$ cat src/rtl/branch_predictor_gshare_pkg.sv
// Shared helpers for the gshare predictor: saturating counter arithmetic and sizing of
// the pending-lookup entries carried from decode to memory stage.
package bp_pkg;

    // Widest counter the helpers support; narrower counters are zero-extended into it.
    localparam int unsigned CNT_W_MAX = 4;

    typedef logic [CNT_W_MAX-1:0] cnt_max_t;

    localparam cnt_max_t CNT_ONE = cnt_max_t'(1);

    function automatic int unsigned idx_width(input int unsigned entries);
        return $clog2(entries);
    endfunction

    // A pending entry is the table index plus the prediction that was handed to decode.
    function automatic int unsigned pend_entry_w(input int unsigned idx_w);
        return idx_w + 1;
    endfunction

    function automatic cnt_max_t cnt_top(input int unsigned cnt_w);
        return cnt_max_t'((1 << cnt_w) - 1);
    endfunction

    function automatic cnt_max_t sat_inc(input cnt_max_t cnt, input int unsigned cnt_w);
        return (cnt == cnt_top(cnt_w)) ? cnt : cnt + CNT_ONE;
    endfunction

    function automatic cnt_max_t sat_dec(input cnt_max_t cnt);
        return (cnt == '0) ? cnt : cnt - CNT_ONE;
    endfunction

endpackage

$ cat src/rtl/branch_predictor_gshare_if.sv
// Decode-lookup / memory-resolve bundle between the CPU pipeline and the gshare predictor.
interface branch_predictor_gshare_if;

    logic        branch_decode_sig;
    logic [31:0] in_addr;
    logic [31:0] offset;
    logic        branch_mem_sig;
    logic        actual_branch_decision;
    logic [29:0] branch_addr;
    logic        prediction;
    logic        mispredict;
    logic        q_overflow;
    logic        q_underflow;

    modport master (
        output branch_decode_sig,
        output in_addr,
        output offset,
        output branch_mem_sig,
        output actual_branch_decision,
        input  branch_addr,
        input  prediction,
        input  mispredict,
        input  q_overflow,
        input  q_underflow
    );

    modport slave (
        input  branch_decode_sig,
        input  in_addr,
        input  offset,
        input  branch_mem_sig,
        input  actual_branch_decision,
        output branch_addr,
        output prediction,
        output mispredict,
        output q_overflow,
        output q_underflow
    );

endinterface

$ cat src/rtl/branch_predictor_gshare_pending_fifo.sv
// In-order queue of lookups awaiting resolution; simultaneous push and pop keep occupancy.
module bp_pending_fifo #(
    parameter int unsigned WIDTH = 7,
    parameter int unsigned DEPTH = 2
) (
    input  logic             clk,
    input  logic             reset_n,
    input  logic             push_i,
    input  logic             pop_i,
    input  logic [WIDTH-1:0] data_i,
    output logic [WIDTH-1:0] data_o,
    output logic             full_o,
    output logic             empty_o
);

    localparam int unsigned PTR_W = (DEPTH > 1) ? $clog2(DEPTH) : 1;
    localparam int unsigned OCC_W = $clog2(DEPTH) + 1;

    logic [WIDTH-1:0] mem_q [DEPTH];
    logic [PTR_W-1:0] wr_ptr_q, wr_ptr_d;
    logic [PTR_W-1:0] rd_ptr_q, rd_ptr_d;
    logic [OCC_W-1:0] count_q, count_d;

    function automatic logic [PTR_W-1:0] ptr_next(input logic [PTR_W-1:0] ptr);
        return (ptr == PTR_W'(DEPTH - 1)) ? '0 : ptr + PTR_W'(1);
    endfunction

    always_comb begin
        // NOTE: every signal gets its hold value first, so no path through the block infers a latch.
        wr_ptr_d = wr_ptr_q;
        rd_ptr_d = rd_ptr_q;
        count_d  = count_q;
        if (push_i) wr_ptr_d = ptr_next(wr_ptr_q);
        if (pop_i)  rd_ptr_d = ptr_next(rd_ptr_q);
        case ({push_i, pop_i})
            2'b10:   count_d = count_q + OCC_W'(1);
            2'b01:   count_d = count_q - OCC_W'(1);
            default: count_d = count_q;
        endcase
    end

    always_ff @(posedge clk or negedge reset_n) begin
        // NOTE: clocked state uses non-blocking assignment so every flop samples pre-edge values.
        if (!reset_n) begin
            wr_ptr_q <= '0;
            rd_ptr_q <= '0;
            count_q  <= '0;
        end else begin
            wr_ptr_q <= wr_ptr_d;
            rd_ptr_q <= rd_ptr_d;
            count_q  <= count_d;
        end
    end

    // NOTE: slot storage is left unreset; the pointers and count alone decide which slots are live.
    always_ff @(posedge clk) begin
        if (push_i) mem_q[wr_ptr_q] <= data_i;
    end

    assign data_o  = mem_q[rd_ptr_q];
    assign full_o  = (count_q == OCC_W'(DEPTH));
    assign empty_o = (count_q == '0);

endmodule

$ cat src/rtl/branch_predictor_gshare.sv
// gshare conditional-branch predictor: PC^history-indexed saturating counters, looked up at
// decode, trained in order at memory stage from a small pending queue.
module branch_predictor_gshare
    import bp_pkg::*;
#(
    parameter int unsigned ENTRIES  = 64,
    parameter int unsigned CNT_W    = 2,
    parameter int unsigned CNT_INIT = 1,
    parameter int unsigned GHR_W    = 6,
    parameter int unsigned INFLIGHT = 2
) (
    input logic                      clk,
    input logic                      reset_n,
    branch_predictor_gshare_if.slave bp
);

    localparam int unsigned IDX_W   = idx_width(ENTRIES);
    localparam int unsigned ENTRY_W = pend_entry_w(IDX_W);

    typedef struct packed {
        logic [IDX_W-1:0] idx;
        logic             pred;
    } pend_entry_t;

    logic [CNT_W-1:0]   cnt_q [ENTRIES];
    logic [CNT_W-1:0]   cnt_upd;
    logic [IDX_W-1:0]   hist_idx;
    logic [IDX_W-1:0]   idx;
    logic               lookup;
    logic               resolve;
    logic               push_en;
    logic               pop_en;
    logic               fifo_full;
    logic               fifo_empty;
    logic [ENTRY_W-1:0] push_raw;
    logic [ENTRY_W-1:0] pop_raw;
    pend_entry_t        push_entry;
    pend_entry_t        pop_entry;
    logic               mispredict_q, mispredict_d;
    logic               overflow_q, overflow_d;
    logic               underflow_q, underflow_d;
    logic               unused_addr_bits;

    assign lookup  = bp.branch_decode_sig;
    assign resolve = bp.branch_mem_sig;

    // Lookup reads the table and history as they stand before this edge's training.
    assign idx           = bp.in_addr[IDX_W+1:2] ^ hist_idx;
    assign bp.prediction = cnt_q[idx][CNT_W-1] & lookup;

    // A full queue still accepts a lookup when a resolve frees the head in the same cycle.
    assign pop_en  = resolve & ~fifo_empty;
    assign push_en = lookup & (~fifo_full | pop_en);

    assign push_entry = '{idx: idx, pred: bp.prediction};
    assign push_raw   = push_entry;
    assign pop_entry  = pend_entry_t'(pop_raw);

    bp_pending_fifo #(
        .WIDTH (ENTRY_W),
        .DEPTH (INFLIGHT)
    ) u_pending (
        .clk     (clk),
        .reset_n (reset_n),
        .push_i  (push_en),
        .pop_i   (pop_en),
        .data_i  (push_raw),
        .data_o  (pop_raw),
        .full_o  (fifo_full),
        .empty_o (fifo_empty)
    );

    generate
        if (GHR_W == 0) begin : g_bimodal
            assign hist_idx = '0;
        end else begin : g_history
            logic [GHR_W-1:0] ghr_q, ghr_d;

            // History advances only on a real resolve, oldest outcome shifting out the top.
            always_comb begin
                ghr_d = ghr_q;
                if (pop_en) ghr_d = GHR_W'({ghr_q, bp.actual_branch_decision});
            end

            always_ff @(posedge clk or negedge reset_n) begin
                if (!reset_n) ghr_q <= '0;
                else          ghr_q <= ghr_d;
            end

            assign hist_idx = IDX_W'(ghr_q);
        end
    endgenerate

    assign cnt_upd = bp.actual_branch_decision
                   ? CNT_W'(sat_inc(cnt_max_t'(cnt_q[pop_entry.idx]), CNT_W))
                   : CNT_W'(sat_dec(cnt_max_t'(cnt_q[pop_entry.idx])));

    // The counters are architectural state and must come back to the weak initial value.
    always_ff @(posedge clk or negedge reset_n) begin
        if (!reset_n) begin
            for (int i = 0; i < int'(ENTRIES); i++) cnt_q[i] <= CNT_W'(CNT_INIT);
        end else if (pop_en) begin
            cnt_q[pop_entry.idx] <= cnt_upd;
        end
    end

    always_comb begin
        mispredict_d = pop_en & (bp.actual_branch_decision != pop_entry.pred);
        overflow_d   = overflow_q | (lookup & fifo_full & ~pop_en);
        underflow_d  = underflow_q | (resolve & fifo_empty);
    end

    always_ff @(posedge clk or negedge reset_n) begin
        if (!reset_n) begin
            mispredict_q <= 1'b0;
            overflow_q   <= 1'b0;
            underflow_q  <= 1'b0;
        end else begin
            mispredict_q <= mispredict_d;
            overflow_q   <= overflow_d;
            underflow_q  <= underflow_d;
        end
    end

    assign bp.mispredict  = mispredict_q;
    assign bp.q_overflow  = overflow_q;
    assign bp.q_underflow = underflow_q;

    // Word-granular target; the carry out of bit 29 falls away.
    assign bp.branch_addr = bp.in_addr[31:2] + bp.offset[31:2];

    assign unused_addr_bits = ^{bp.in_addr[1:0], bp.in_addr[31:IDX_W+2], bp.offset[1:0]};

endmodule

$ cat src/flat_wrapper.sv
// flat-port wrapper written by rule: the top's interface ports become plain ports
module branch_predictor_gshare_flat import bp_pkg::*;
#(
    parameter int unsigned ENTRIES  = 64,
    parameter int unsigned CNT_W    = 2,
    parameter int unsigned CNT_INIT = 1,
    parameter int unsigned GHR_W    = 6,
    parameter int unsigned INFLIGHT = 2
)
  (clk, reset_n, bp_branch_decode_sig, bp_in_addr, bp_offset, bp_branch_mem_sig, bp_actual_branch_decision, bp_branch_addr, bp_prediction, bp_mispredict, bp_q_overflow, bp_q_underflow);
  branch_predictor_gshare_if bp_i ();
  input logic clk;
  input logic reset_n;
  input wire logic [$bits(bp_i.branch_decode_sig)-1:0] bp_branch_decode_sig;
  input wire logic [$bits(bp_i.in_addr)-1:0] bp_in_addr;
  input wire logic [$bits(bp_i.offset)-1:0] bp_offset;
  input wire logic [$bits(bp_i.branch_mem_sig)-1:0] bp_branch_mem_sig;
  input wire logic [$bits(bp_i.actual_branch_decision)-1:0] bp_actual_branch_decision;
  output wire logic [$bits(bp_i.branch_addr)-1:0] bp_branch_addr;
  output wire logic [$bits(bp_i.prediction)-1:0] bp_prediction;
  output wire logic [$bits(bp_i.mispredict)-1:0] bp_mispredict;
  output wire logic [$bits(bp_i.q_overflow)-1:0] bp_q_overflow;
  output wire logic [$bits(bp_i.q_underflow)-1:0] bp_q_underflow;
  assign bp_i.branch_decode_sig = bp_branch_decode_sig;
  assign bp_i.in_addr = bp_in_addr;
  assign bp_i.offset = bp_offset;
  assign bp_i.branch_mem_sig = bp_branch_mem_sig;
  assign bp_i.actual_branch_decision = bp_actual_branch_decision;
  assign bp_branch_addr = bp_i.branch_addr;
  assign bp_prediction = bp_i.prediction;
  assign bp_mispredict = bp_i.mispredict;
  assign bp_q_overflow = bp_i.q_overflow;
  assign bp_q_underflow = bp_i.q_underflow;
  branch_predictor_gshare #(.ENTRIES(ENTRIES), .CNT_W(CNT_W), .CNT_INIT(CNT_INIT), .GHR_W(GHR_W), .INFLIGHT(INFLIGHT)) u_core (.clk(clk), .reset_n(reset_n), .bp(bp_i));
endmodule
$ cat config.mk
export PLATFORM = asap7
export DESIGN_NAME = branch_predictor_gshare_flat
export DESIGN_NICKNAME = d
export VERILOG_FILES = /design/src/rtl/branch_predictor_gshare_pkg.sv /design/src/rtl/branch_predictor_gshare_if.sv /design/src/rtl/branch_predictor_gshare_pending_fifo.sv /design/src/rtl/branch_predictor_gshare.sv /design/src/flat_wrapper.sv
export SDC_FILE = /design/constraint.sdc
export NUM_CORES = 1
export LEC_CHECK = 0
export BUFFER_PORTS_ARGS = -buffer_cell BUFx2_ASAP7_75t_R
export CELL_PAD_IN_SITES_DETAIL_PLACEMENT = 0
export CELL_PAD_IN_SITES_GLOBAL_PLACEMENT = 2
export CORE_MARGIN = 1
export CORE_UTILIZATION = 45
export CORNER = TC
export DETAILED_ROUTE_END_ITERATION = 7
export HOLD_SLACK_MARGIN = 8.0
export PLACE_DENSITY = 0.87
export SETUP_SLACK_MARGIN = 50.0
export SYNTH_ARGS = -nofsm -noshare
export SYNTH_HDL_FRONTEND = slang
export SYNTH_SLANG_ARGS = --single-unit
export TNS_END_PERCENT = 50
$ cat constraint.sdc
# times in ps, capacitances in fF
create_clock -name clk -period 1007 [get_ports clk]
set_clock_uncertainty 15 [all_clocks]
set_input_delay 100.7 -clock clk [delete_from_list [all_inputs] [get_ports clk]]
set_output_delay 100.7 -clock clk [all_outputs]
set_load 1 [all_outputs]
==> results by group, run 1 <==
Timing
  – Crit path time final: 730.3 ps
  – F_max: 1369 MHz
  – Worst Tran Pin Value: 258.9 ps
  – RSZ-0062 raised after global routing: no
  – Fin crit share: between 70% and 80%
  – Rel. slew slack: between 10% and 20%
  – Fin. Hold Viols: 0
  – Hold WS: around 23 ps
  – Fin worst setup slack: 276.7 ps
  – Setup violators final: 0
  – Max Slew Vio Count: 0
  – Total negative setup slack: 0 ps

Cells and area
  – Layout cell share with drive strength beyond 1: between 40% and 50%
  – Most frequent cells in the layout: 204 x NAND2x1, 141 x DFFASRHQNx1, 141 x TIEHIx1, 136 x OA21x2, 98 x BUFx2
  – Commonest non-fill, non-tap cell in the layout: NAND2x1
  – NumNets Final: 1462
  – Final antenna diode count: 0
  – Layout area overhead: 10.09%

Synth
  – Async SR Flop Fraction: approximately nine tenths
  – Ys flop type: DFFASRHQNx1
  – Mapped Area: between 150 and 200 um^2
  – Sequential area share after synthesis: approximately a third
  – Post-synth cell types: 41
  – Mapped Cells: roughly 1200
  – YS warnings: 1
  – Mean Syn Cell Area: around 0.14 um^2
  – Synth Register Bits: approximately 160

Worst setup path
  – Critical Path Start Type: flip-flop
  – CP required: roughly 1100 ps
  – RR Endpoint: u_core.cnt_q[47]$_DFFE_PN0P_
  – R2R setup slack: ~280 ps
  – R2R depth: 9
  – Largest fanout on the critical path: 73
  – Crit path kind: reg -> reg
  – Crit. End Element: flip-flop
  – R2R Path Start: u_core.u_pending.rd_ptr_q$_DFFE_PN0P_
  – Worst EP arrival: 795 ps

Flow run
  – Max Cap Viol: 0

Clocking
  – Clk sink count: 155
  – Setup Fix Bufs, Post-CTS: 0
  – TritonCTS clock tree: built
  – Root buffer cell: BUFx4
  – Num CTS Buffers: 17
  – CTS max path bufs: 2
  – Clk slew on worst S/H paths: between 15 and 20 ps
  – # H-tree levels: 4
  – Latest clock arrival within the worst-skew pair: 89 ps

Routing
  – M4 routed WL: 426 um
  – Total Wirelength: between 4000 and 5000 um
  – Final ANT Viol Nets: 0
  – DRC Markers: 0
  – Drt first pass iters: 4
  – M2 WL: approximately 1700 um
  – WL per Instance: around 2.7 um
  – Vias per cell: ~8.2
  – DRT iter0 DRCs: ~270
  – Overall via count from detail_route: roughly 13000
  – M3 Routed Length: ~1900 um

Die
  – Die height: 21.37 um
  – Num ports: around 100
  – Core ar.: 370.6 um^2
  – Die Width: between 20 and 25 um
  – # rows: just over 70
  – Die Area: between 400 and 500 um^2
  – Initial core utilization: about 46%

Power
  – Sequential fraction of design power: between 20% and 30%
  – Net Switching: around 0.00063 W
  – Combinational share of power: approximately three fifths
  – Clk network pwr share: between 10% and 20%
  – VDD IR-drop max: roughly 5000 uV
  – P per Cell Area: between 7000 and 8000 nW/um^2
  – Switch share: between 40 and 50%
  – LEAKAGE: between 100 and 150 nW
  – Int Power: 0.0007233 W

Global route
  – First-pass GRT wire length: ~6200 um
  – GRT Total Usage: between 10% and 20%
  – Grt total ovfl: 0
  – Vias in the first global route: between 10000 and 15000
  – Largest net degree at the start of global routing: 81

Outcome
  – Outcome: finished clean

Placed design
  – Detail Placement HPWL: 2610 um
  – Port bufs: 98
  – Post-Place Setup Slack: 305.5 ps
  – Placer Congestion: 0.5727

Min path
  – Min-delay worst type: in -> async
==> cell usage after synthesis (17+ instances only) <==
master	instances	area (um^2)
AND2x2	78	6.823
AND3x1	38	3.324
AO211x2	24	5.599
AO21x1	64	5.599
AOI211x1	23	4.024
BUFx2	60	4.374
DFFASRHQNx1	141	53.45
INVx1	56	2.449
MAJx2	38	4.986
NAND2x1	204	17.85
NOR2x1	17	1.487
OA211x2	94	10.96
OA21x2	136	13.88
OR3x1	23	2.012
XOR2x2	54	8.661
==> stage by stage <==
step	util [%]	cells	cell area (um^2)	power [W]
floorplan	-	1348	174.9	0.001130
detailed placement	48.56	1514	180.0	0.001176
CTS	50.13	1546	185.8	0.001350
finish	50.15	1547	185.8	0.001353
global route	50.15	1547	185.8	0.001397
global placement	48.56	1514	180.0	0.001173
==> what timing repair did <==
item                                   4_1_cts  5_1_grt
endpoints found under the hold margin        0        1
hold buffers                                 0        1
gates resized for setup                      0        0
==> power groups by stage <==
stage / clock network, W / logic (W) / registers [W]
3_5_place_dp: 0 / 0.000809 / 0.000368
3_3_place_gp: 0 / 0.000806 / 0.000367
6_report: 0.000174 / 0.000815 / 0.000364
4_1_cts: 0.000175 / 0.000811 / 0.000363
5_1_grt: 0.000181 / 0.000847 / 0.000369
2_1_floorplan: 0 / 0.000773 / 0.000358
==> layout make-up <==
cell class,instances,area [um^2]
Timing Repair Buffer,104,7.800
Clock inverter,9,1.298
Inverter,57,2.522
Tap cell,142,4.141
Sequential cell,155,57.53
Clock buffer,23,4.505
Fill cell,1988,184.8
Multi-Input combinational cell,916,101.9
Tie cell,141,6.167
==> worst max-delay path: stages (launching register included) <==
cell and delay [ps]:
DFFASRHQNx1 70, BUFx3 79, OAI21x1 129, BUFx6f 60, AOI211x1 40, OR4x1 43
AO22x1 32, OR4x1 48, MAJx3 98, OA21x2 52
==> metal layers <==
metal | share of wire, % | track usage (%) | vias to the layer above
M5 | 1.7 | 1.989 | 2
M4 | 10 | 2.533 | 81
M6 | 0 | 0 | 0
M2 | 41 | 27.81 | 7305
M3 | 47 | 20.72 | 797
M1 | - | - | 4495
M7 | 0 | 0 | -
==> logic make-up (layout without fill, tap and decap cells) <==
kind of cell / Yosys count / after routing / share of synthesized area [%]
simple gates: 403 / 403 / 21.31
compound gates: 402 / 402 / 29.14
fa+ha+maj: 41 / 41 / 3.248
xor+xnor: 70 / 70 / 6.651
other cells: 1 / 141 / 0.02591
buf+inv: 136 / 193 / 5.545
flops: 155 / 155 / 34.08
==> sequential cells by signal (all words and copies together) (netlist names), 2 cells and up <==
signal,cells
u_core.u_pending.count_q,2
u_core.cnt_q,128
u_core.u_pending.mem_q,14
u_core.g_history.ghr_q,6
==> worst max-delay path by stage <==
stage	startpoint	to	slack, ps	depth (start not counted)
after floorplan	bp_in_addr[2]	bp_branch_addr[28]	500	10
after global placement	u_core.u_pending.rd_ptr_q$_DFFE_PN0P_	u_core.cnt_q[73]$_DFFE_PN0P_	308	9
after detailed placement	u_core.u_pending.rd_ptr_q$_DFFE_PN0P_	u_core.cnt_q[47]$_DFFE_PN0P_	306	9
after CTS	u_core.u_pending.rd_ptr_q$_DFFE_PN0P_	u_core.cnt_q[47]$_DFFE_PN0P_	302	9
after global routing	u_core.u_pending.rd_ptr_q$_DFFE_PN0P_	u_core.cnt_q[75]$_DFFE_PN0P_	269	9
final	u_core.u_pending.rd_ptr_q$_DFFE_PN0P_	u_core.cnt_q[47]$_DFFE_PN0P_	277	9
Power figures use the tool's default switching activity.
==> inputs of run 2 (changes only) <==
--- a/config.mk
+++ b/config.mk
@@ -5,15 +5,16 @@
 export SDC_FILE = /design/constraint.sdc
 export NUM_CORES = 1
 export LEC_CHECK = 0
+export ABC_AREA = 1
 export BUFFER_PORTS_ARGS = -buffer_cell BUFx2_ASAP7_75t_R
 export CELL_PAD_IN_SITES_DETAIL_PLACEMENT = 0
 export CELL_PAD_IN_SITES_GLOBAL_PLACEMENT = 2
 export CORE_MARGIN = 1
-export CORE_UTILIZATION = 45
+export CORE_UTILIZATION = 37
 export CORNER = TC
 export DETAILED_ROUTE_END_ITERATION = 7
 export HOLD_SLACK_MARGIN = 8.0
-export PLACE_DENSITY = 0.87
+export PLACE_DENSITY = 0.79
 export SETUP_SLACK_MARGIN = 50.0
 export SYNTH_ARGS = -nofsm -noshare
 export SYNTH_HDL_FRONTEND = slang
==> constraint.sdc (replaced) <==
# times in ps, capacitances in fF
create_clock -name clk -period 660 [get_ports clk]
set_clock_uncertainty 15 [all_clocks]
set_input_delay 66 -clock clk [delete_from_list [all_inputs] [get_ports clk]]
set_output_delay 66 -clock clk [all_outputs]
set_load 1 [all_outputs]
==> results by group, run 2 <==
Outcome
  – Outcome: finished clean

Global route
  – Largest net degree at the start of global routing: 65 (-20%)
  – First-pass GRT wire length: 6779 um (+8.6%)
  – Vias in the first global route: 12270 (+10%)
  – Grt total ovfl: 0 (unchanged)
  – GRT Total Usage: 9.223% (-1.6 points)

Routing
  – DRT iter0 DRCs: 199 (-25%)
  – WL per Instance: 2.332 um (-12%)
  – Vias per cell: 7.070 (-14%)
  – Drt first pass iters: 6 (+2)
  – Overall via count from detail_route: 13500 (+6.4%)
  – Final ANT Viol Nets: 0 (unchanged)
  – Total Wirelength: 4451 um (+8.0%)
  – DRC Markers: 0 (unchanged)

Synth
  – Mapped Area: 186.3 um^2 (+10%)
  – Area leader, netlist: DFFASRHQNx1
  – Sequential area share after synthesis: 30.88% (-3.2 points)
  – Mapped Cells: 1512 (+25%)
  – Mean Syn Cell Area: 0.1232 um^2 (-12%)
  – YS warnings: 1 (unchanged)
  – Synth Register Bits: 155 (unchanged)
  – Async SR Flop Fraction: 90.97% (unchanged)
  – Post-synth cell types: 32 (-22%)
  – Post-synth top cells: 302 x AOI21x1, 207 x INVx1, 200 x NOR2x1
  – Ys flop type: DFFASRHQNx1
  – Synth area leaders: DFFASRHQNx1 29%, AOI21x1 19%, NOR2x1 9.4%
  – Post-synth top area share: 28.69% (-3.0 points)
  – Most common cell in the synthesized netlist: AOI21x1

Worst setup path
  – R2R setup slack: 97 ps (-180 ps)
  – R2R Path Start: u_core.u_pending.rd_ptr_q$_DFFE_PN0P_
  – CP required: 579 ps (-493 ps)
  – R2R depth: 12 (+3)
  – RR Endpoint: u_core.cnt_q[99]$_DFFE_PN0P_
  – CP cell instances: INVx1 -> NAND2x1 -> BUFx3 -> NAND2x1 -> BUFx3 -> OA21x2 -> AOI21x1 -> NAND2x1 -> AOI21x1 -> OAI21x1 -> AOI21x1 -> NOR2x1 -> NOR2x1 -> BUFx2
  – Start point of the critical path: u_core.g_history.ghr_q[0]$_DFFE_PN0P_
  – Max incr delay on CP: 70 ps (-59 ps)
  – Critical Path Slowest Stage Cell: DFFASRHQNx1
  – Worst EP arrival: 488 ps (-307 ps)
  – Crit path kind: reg -> out
  – Critical Path Start Type: flip-flop
  – Largest fanout on the critical path: 19 (-74%)
  – CP Capture Point: bp_prediction
  – Crit. End Element: output pin

Clocking
  – Num CTS Buffers: 17 (unchanged)
  – # H-tree levels: 4 (unchanged)
  – Root buffer cell: BUFx8
  – CTS max path bufs: 2 (unchanged)
  – PostCTS Resize Cnt: 0 (unchanged)
  – Clk slew on worst S/H paths: 12 ps (-5 ps)
  – Latest clock arrival within the worst-skew pair: 84 ps (-6 ps)
  – TritonCTS clock tree: built
  – Clk sink count: 155 (unchanged)

Power
  – Clk network pwr share: 15.5% (+2.6 points)
  – Switch share: 51.99% (+5.4 points)
  – Total chip power: 0.002175 W (+61%)
  – P per Cell Area: 10500 nW/um^2 (+44%)
  – Combinational share of power: 61.3% (+1.1 points)
  – VDD IR-drop max: 5900 uV (+17%)
  – Net Switching: 0.001131 W (+79%)
  – Sequential fraction of design power: 23.3% (-3.6 points)
  – LEAKAGE: 145.8 nW (+3.9%)
  – Int Power: 0.001044 W (+44%)

Cells and area
  – NumNets Final: 1802 (+23%)
  – Regs by FF count: u_core.cnt_q x128, u_core.u_pending.mem_q x14, u_core.g_history.ghr_q x6
  – Layout area overhead: 11.17%
  – Max reg flops: 128 (unchanged)
  – Layout cell share with drive strength beyond 1: 24.18% (-19 points)
  – Most frequent cells in the layout: 302 x AOI21x1, 207 x INVx1, 200 x NOR2x1, 150 x AND2x2
  – Final antenna diode count: 0 (unchanged)
  – Fillers: 2649 (+33%)
  – Biggest register: u_core.cnt_q
  – Commonest non-fill, non-tap cell in the layout: AOI21x1

Timing
  – Rel. slew slack: 34.46% (+15 points)
  – Worst Tran Pin Value: 209.7 ps (-49.13 ps)
  – F_max: around 1800 MHz
  – Max Slew Vio Count: 0 (unchanged)
  – Fin. Hold Viols: 0 (unchanged)
  – RSZ-0062 raised after global routing: no
  – Total negative setup slack: 0 ps (unchanged)
  – Fin crit share: a little under nine tenths
  – Crit path time final: between 500 and 600 ps
  – Setup violators final: 0 (unchanged)

Die
  – # rows: 82 (+15%)
  – Die Area: 597.3 um^2 (+31%)
  – Core ar.: 496.2 um^2 (+34%)
  – Num ports: 103 (unchanged)
  – Die Width: 24.44 um (+14%)
  – Initial core utilization: 37.55% (-8.0 points)
  – Die height: 24.44 um (+14%)

Placed design
  – Detail Placement HPWL: 3081 um (+18%)
  – Placer Congestion: 0.5771 (+0.77%)
  – Port bufs: 98 (unchanged)

Min path
  – Min-delay worst type: in -> reg

Flow run
  – Max Cap Viol: 0 (unchanged)
[run 2: metrics by stage]
stage	setup slack [ps]	util [%]	hold WS [ps]	cells	cell area, um^2
global placement	70.31	40.15	51.26	1866	199.2
detailed placement	70.42	40.15	51.63	1866	199.2
global route	68.27	41.75	11.24	1909	207.1
floorplan	249.5	-	24.33	1652	192.4
CTS	61.20	41.70	14.49	1906	206.9
finish	90.95	41.75	15.95	1909	207.1
[run 2: kinds of logic after synthesis]
group,share of synthesized area [%]
flops,30.88
other cells,0.02348
xor+xnor,5.767
buf+inv,8.944
compound gates,31.32
fa+ha+maj,0.1800
simple gates,22.88
[run 2: worst max-delay path, delay by kind of cell (launching register included)]
kind | cells | cell delay, ps
buf+inv | 4 | 122
simple gates | 5 | 104
flops | 1 | 70
compound gates | 5 | 98
[run 2: layout make-up]
cell class	count	area, um^2	area share [%]
clock inverters	4	0.3208	0.1549
tie cells	141	6.167	2.977
clock buffers	28	6.751	3.259
well taps	164	4.782	2.309
repair buffers	129	10.19	4.920
inverters	210	9.317	4.498
flip-flops and latches	155	57.53	27.78
multi-input cells	1078	112.1	54.11
[run 2: how the worst min path moves through the flow]
stage	from	endpoint	slack [ps]	cells past startpoint
detailed placement	u_core.u_pending.mem_q[0][0]$_DFFE_PP_	u_core.u_pending.mem_q[0][0]$_DFFE_PP_	52	3
global placement	u_core.u_pending.mem_q[0][0]$_DFFE_PP_	u_core.u_pending.mem_q[0][0]$_DFFE_PP_	51	3
floorplan	reset_n	u_core.cnt_q[0]$_DFFE_PN1P_	24	0
finish	bp_actual_branch_decision	u_core.g_history.ghr_q[0]$_DFFE_PN0P_	16	3
CTS	bp_actual_branch_decision	u_core.g_history.ghr_q[0]$_DFFE_PN0P_	14	3
global route	bp_actual_branch_decision	u_core.g_history.ghr_q[0]$_DFFE_PN0P_	11	3
[run 2: power by group through the flow]
stage / clock, W / sequential (W) / combinational, W
after detailed placement: 0 / 0.000515 / 0.00133
final: 0.000336 / 0.000506 / 0.00133
after global routing: 0.000350 / 0.000514 / 0.00140
after global placement: 0 / 0.000515 / 0.00132
after floorplan: 0 / 0.000497 / 0.00128
after CTS: 0.000340 / 0.000510 / 0.00133
[run 2: layer usage]
layer	global-route usage (%)	wire length [um]
M2	23.35	1969
M3	17.76	2084
M4	2.233	307
M5	1.729	90
M6	0	0
M7	0	0
[run 2: repair_timing]
item,4_1_cts,5_1_grt
setup buffers,0,3
endpoints found under the setup margin,0,42
endpoints found under the hold margin,39,0
hold buffers,8,0
==> inputs of run 3 (changes only) <==
--- a/config.mk
+++ b/config.mk
@@ -12,8 +12,10 @@
 export CORE_MARGIN = 1
 export CORE_UTILIZATION = 37
 export CORNER = TC
+export CTS_BUF_LIST = BUFx4_ASAP7_75t_R BUFx8_ASAP7_75t_R
 export DETAILED_ROUTE_END_ITERATION = 7
 export HOLD_SLACK_MARGIN = 8.0
+export MAX_ROUTING_LAYER = M5
 export PLACE_DENSITY = 0.79
 export SETUP_SLACK_MARGIN = 50.0
 export SYNTH_ARGS = -nofsm -noshare
==> results by group, run 3 (synthesized netlist as in run 2, its figures left out) <==
Routing
  – DRC Markers: 0 (unchanged)
  – M2 WL: 1987 um (+0.91%)
  – Total Wirelength: 4428 um (-0.52%)
  – M3 Routed Length: 2052 um (-1.5%)
  – M4 routed WL: 315 um (+2.6%)
  – DRT iter0 DRCs: 198 (-0.50%)
  – Drt first pass iters: 4 (-2)
  – Overall via count from detail_route: 13350 (-1.1%)
  – Final ANT Viol Nets: 0 (unchanged)
  – WL per Instance: 2.326 um (-0.26%)
  – Vias per cell: 7.009 (-0.85%)
  – Top Metal Used: M5

Placed design
  – Placer Congestion: 0.6375 (+10%)
  – Placed Instances: 1866 (unchanged)
  – Post-Place Setup Slack: 71.80 ps (+1.380 ps)
  – Port bufs: 98 (unchanged)
  – Detail Placement HPWL: 3079 um (about the same)

Clocking
  – Num CTS Buffers: 17 (unchanged)
  – # H-tree levels: 4 (unchanged)
  – Clk sink count: 155 (unchanged)
  – Root buffer cell: BUFx8
  – TritonCTS clock tree: built
  – Clk slew on worst S/H paths: 18 ps (+6 ps)
  – Latest clock arrival within the worst-skew pair: 69 ps (-15 ps)
  – CTS max path bufs: 2 (unchanged)

Timing
  – RSZ-0062 raised after global routing: no
  – Fin. Hold Viols: 0 (unchanged)
  – Crit path time final: 557.6 ps (-11.50 ps)
  – Total negative setup slack: 0 ps (unchanged)
  – Max Slew Vio Count: 0 (unchanged)
  – Setup violators final: 0 (unchanged)
  – Fin worst setup slack: 102.4 ps (+11.50 ps)
  – Rel. slew slack: 32.82% (-1.6 points)
  – F_max: 1794 MHz (+2.1%)
  – Worst Tran Pin Value: 215.0 ps (+5.244 ps)
  – Fin crit share: 84.48% (-1.7 points)

Cells and area
  – Regs by FF count: u_core.cnt_q x128, u_core.u_pending.mem_q x14, u_core.g_history.ghr_q x6
  – Commonest non-fill, non-tap cell in the layout: AOI21x1
  – Post-Layout Cell Count: 1904 (-0.26%)
  – Utilization after layout: 41.12% (-0.63 points)
  – Final antenna diode count: 0 (unchanged)
  – Max reg flops: 128 (unchanged)
  – Most frequent cells in the layout: 302 x AOI21x1, 207 x INVx1, 200 x NOR2x1, 150 x AND2x2
  – Layout area overhead: 9.492%
  – Layout cell share with drive strength beyond 1: 23.97% (-0.22 points)
  – Biggest register: u_core.cnt_q
  – NumNets Final: 1797 (-0.28%)

Worst setup path
  – Largest fanout on the critical path: 19 (unchanged)
  – Crit path kind: reg -> out
  – Critical Path Start Type: flip-flop
  – R2R setup slack: 114 ps (+18 ps)
  – CP required: 579 ps (about the same)
  – Crit. End Element: output pin
  – Worst EP arrival: 477 ps (-11 ps)

Min path
  – Min-delay worst type: in -> async

Global route
  – Largest net degree at the start of global routing: 65 (unchanged)
  – Grt total ovfl: 0 (unchanged)
  – First-pass GRT wire length: 6795 um (+0.24%)
  – Vias in the first global route: 12330 (+0.46%)
  – GRT Total Usage: 12.01% (+2.8 points)

Die
  – Num ports: 103 (unchanged)
  – Die Width: 24.44 um (unchanged)
  – Core ar.: 496.2 um^2 (unchanged)
  – Initial core utilization: 37.55% (unchanged)
  – # rows: 82 (unchanged)
  – Die height: 24.44 um (unchanged)
  – Die Area: 597.3 um^2 (unchanged)

Outcome
  – Outcome: finished clean

Flow run
  – Max Cap Viol: 0 (unchanged)

Power
  – LEAKAGE: 140.5 nW (-3.7%)
  – VDD IR-drop max: 6213 uV (+5.3%)
  – P per Cell Area: 10060 nW/um^2 (-4.2%)
run 3: critical path: stages, from the launching register on:
cell         delay (ps)
DFFASRHQNx1          71
INVx1                22
NAND2x1              13
BUFx3                36
NAND2x1              26
BUFx3                46
OA21x2               36
AOI21x1              10
NAND2x1              20
AOI21x1              15
OAI21x1              22
AOI21x1              15
NOR2x1               28
NOR2x1               15
BUFx2                22
run 3: stage by stage:
step           area [um^2]  hold WS, ps  total power [W]
2_1_floorplan        192.4        24.33         0.001781
3_3_place_gp         199.3        51.41         0.001838
3_5_place_dp         199.3        52.75         0.001847
4_1_cts              203.8        16.65         0.002062
5_1_grt              204.0        15.25         0.002146
6_report             204.0        18.52         0.002053
run 3: what timing repair did:
action | 4_1_cts | 5_1_grt
resized for setup | 0 | 0
hold endpoints to repair | 26 | 0
setup buffers | 0 | 2
hold buffers | 4 | 0
endpoints found under the setup margin | 0 | 56
run 3: power by group:
| part | switching, W | leakage (nW) | internal, W | total, W |
|---|---|---|---|---|
| logic | 0.000923 | 109 | 0.000413 | 0.00134 |
| clock network | 0.000116 | 5.54 | 0.0000979 | 0.000214 |
| registers | 0.0000881 | 25.7 | 0.000416 | 0.000504 |
run 3: final timing paths:
| path | startpoint | end | depth (start not counted) |
|---|---|---|---|
| max in group asynchronous | reset_n | u_core.cnt_q[96]$_DFFE_PN1P_ | 3 |
| max | u_core.g_history.ghr_q[0]$_DFFE_PN0P_ | bp_prediction | 14 |
| min | reset_n | u_core.u_pending.count_q[0]$_DFFE_PN0P_ | 2 |
| max reg2reg | u_core.u_pending.rd_ptr_q$_DFFE_PN0P_ | u_core.cnt_q[121]$_DFFE_PN0P_ | 12 |
| min reg2reg | u_core.u_pending.mem_q[1][0]$_DFFE_PP_ | u_core.u_pending.mem_q[1][0]$_DFFE_PP_ | 2 |
| min in group clk | bp_branch_mem_sig | u_core.bp.q_underflow$_DFF_PN0_ | 3 |
run 3: layout make-up:
cell class / count / area (um^2)
fillers: 2629 / 292.2
multi-input cells: 1078 / 112.1
flip-flops and latches: 155 / 57.53
repair buffers: 124 / 9.871
inverters: 210 / 9.317
tie cells: 141 / 6.167
well taps: 164 / 4.782
clock buffers: 17 / 2.974
clock inverters: 15 / 1.283
run 3: routing by layer:
metal  global-route usage (%)  vias up
M7                          -        -
M5                      1.524        0
M1                          -     5122
M6                          -        0
M2                      23.64     7556
M4                      2.325       81
M3                      17.57      587
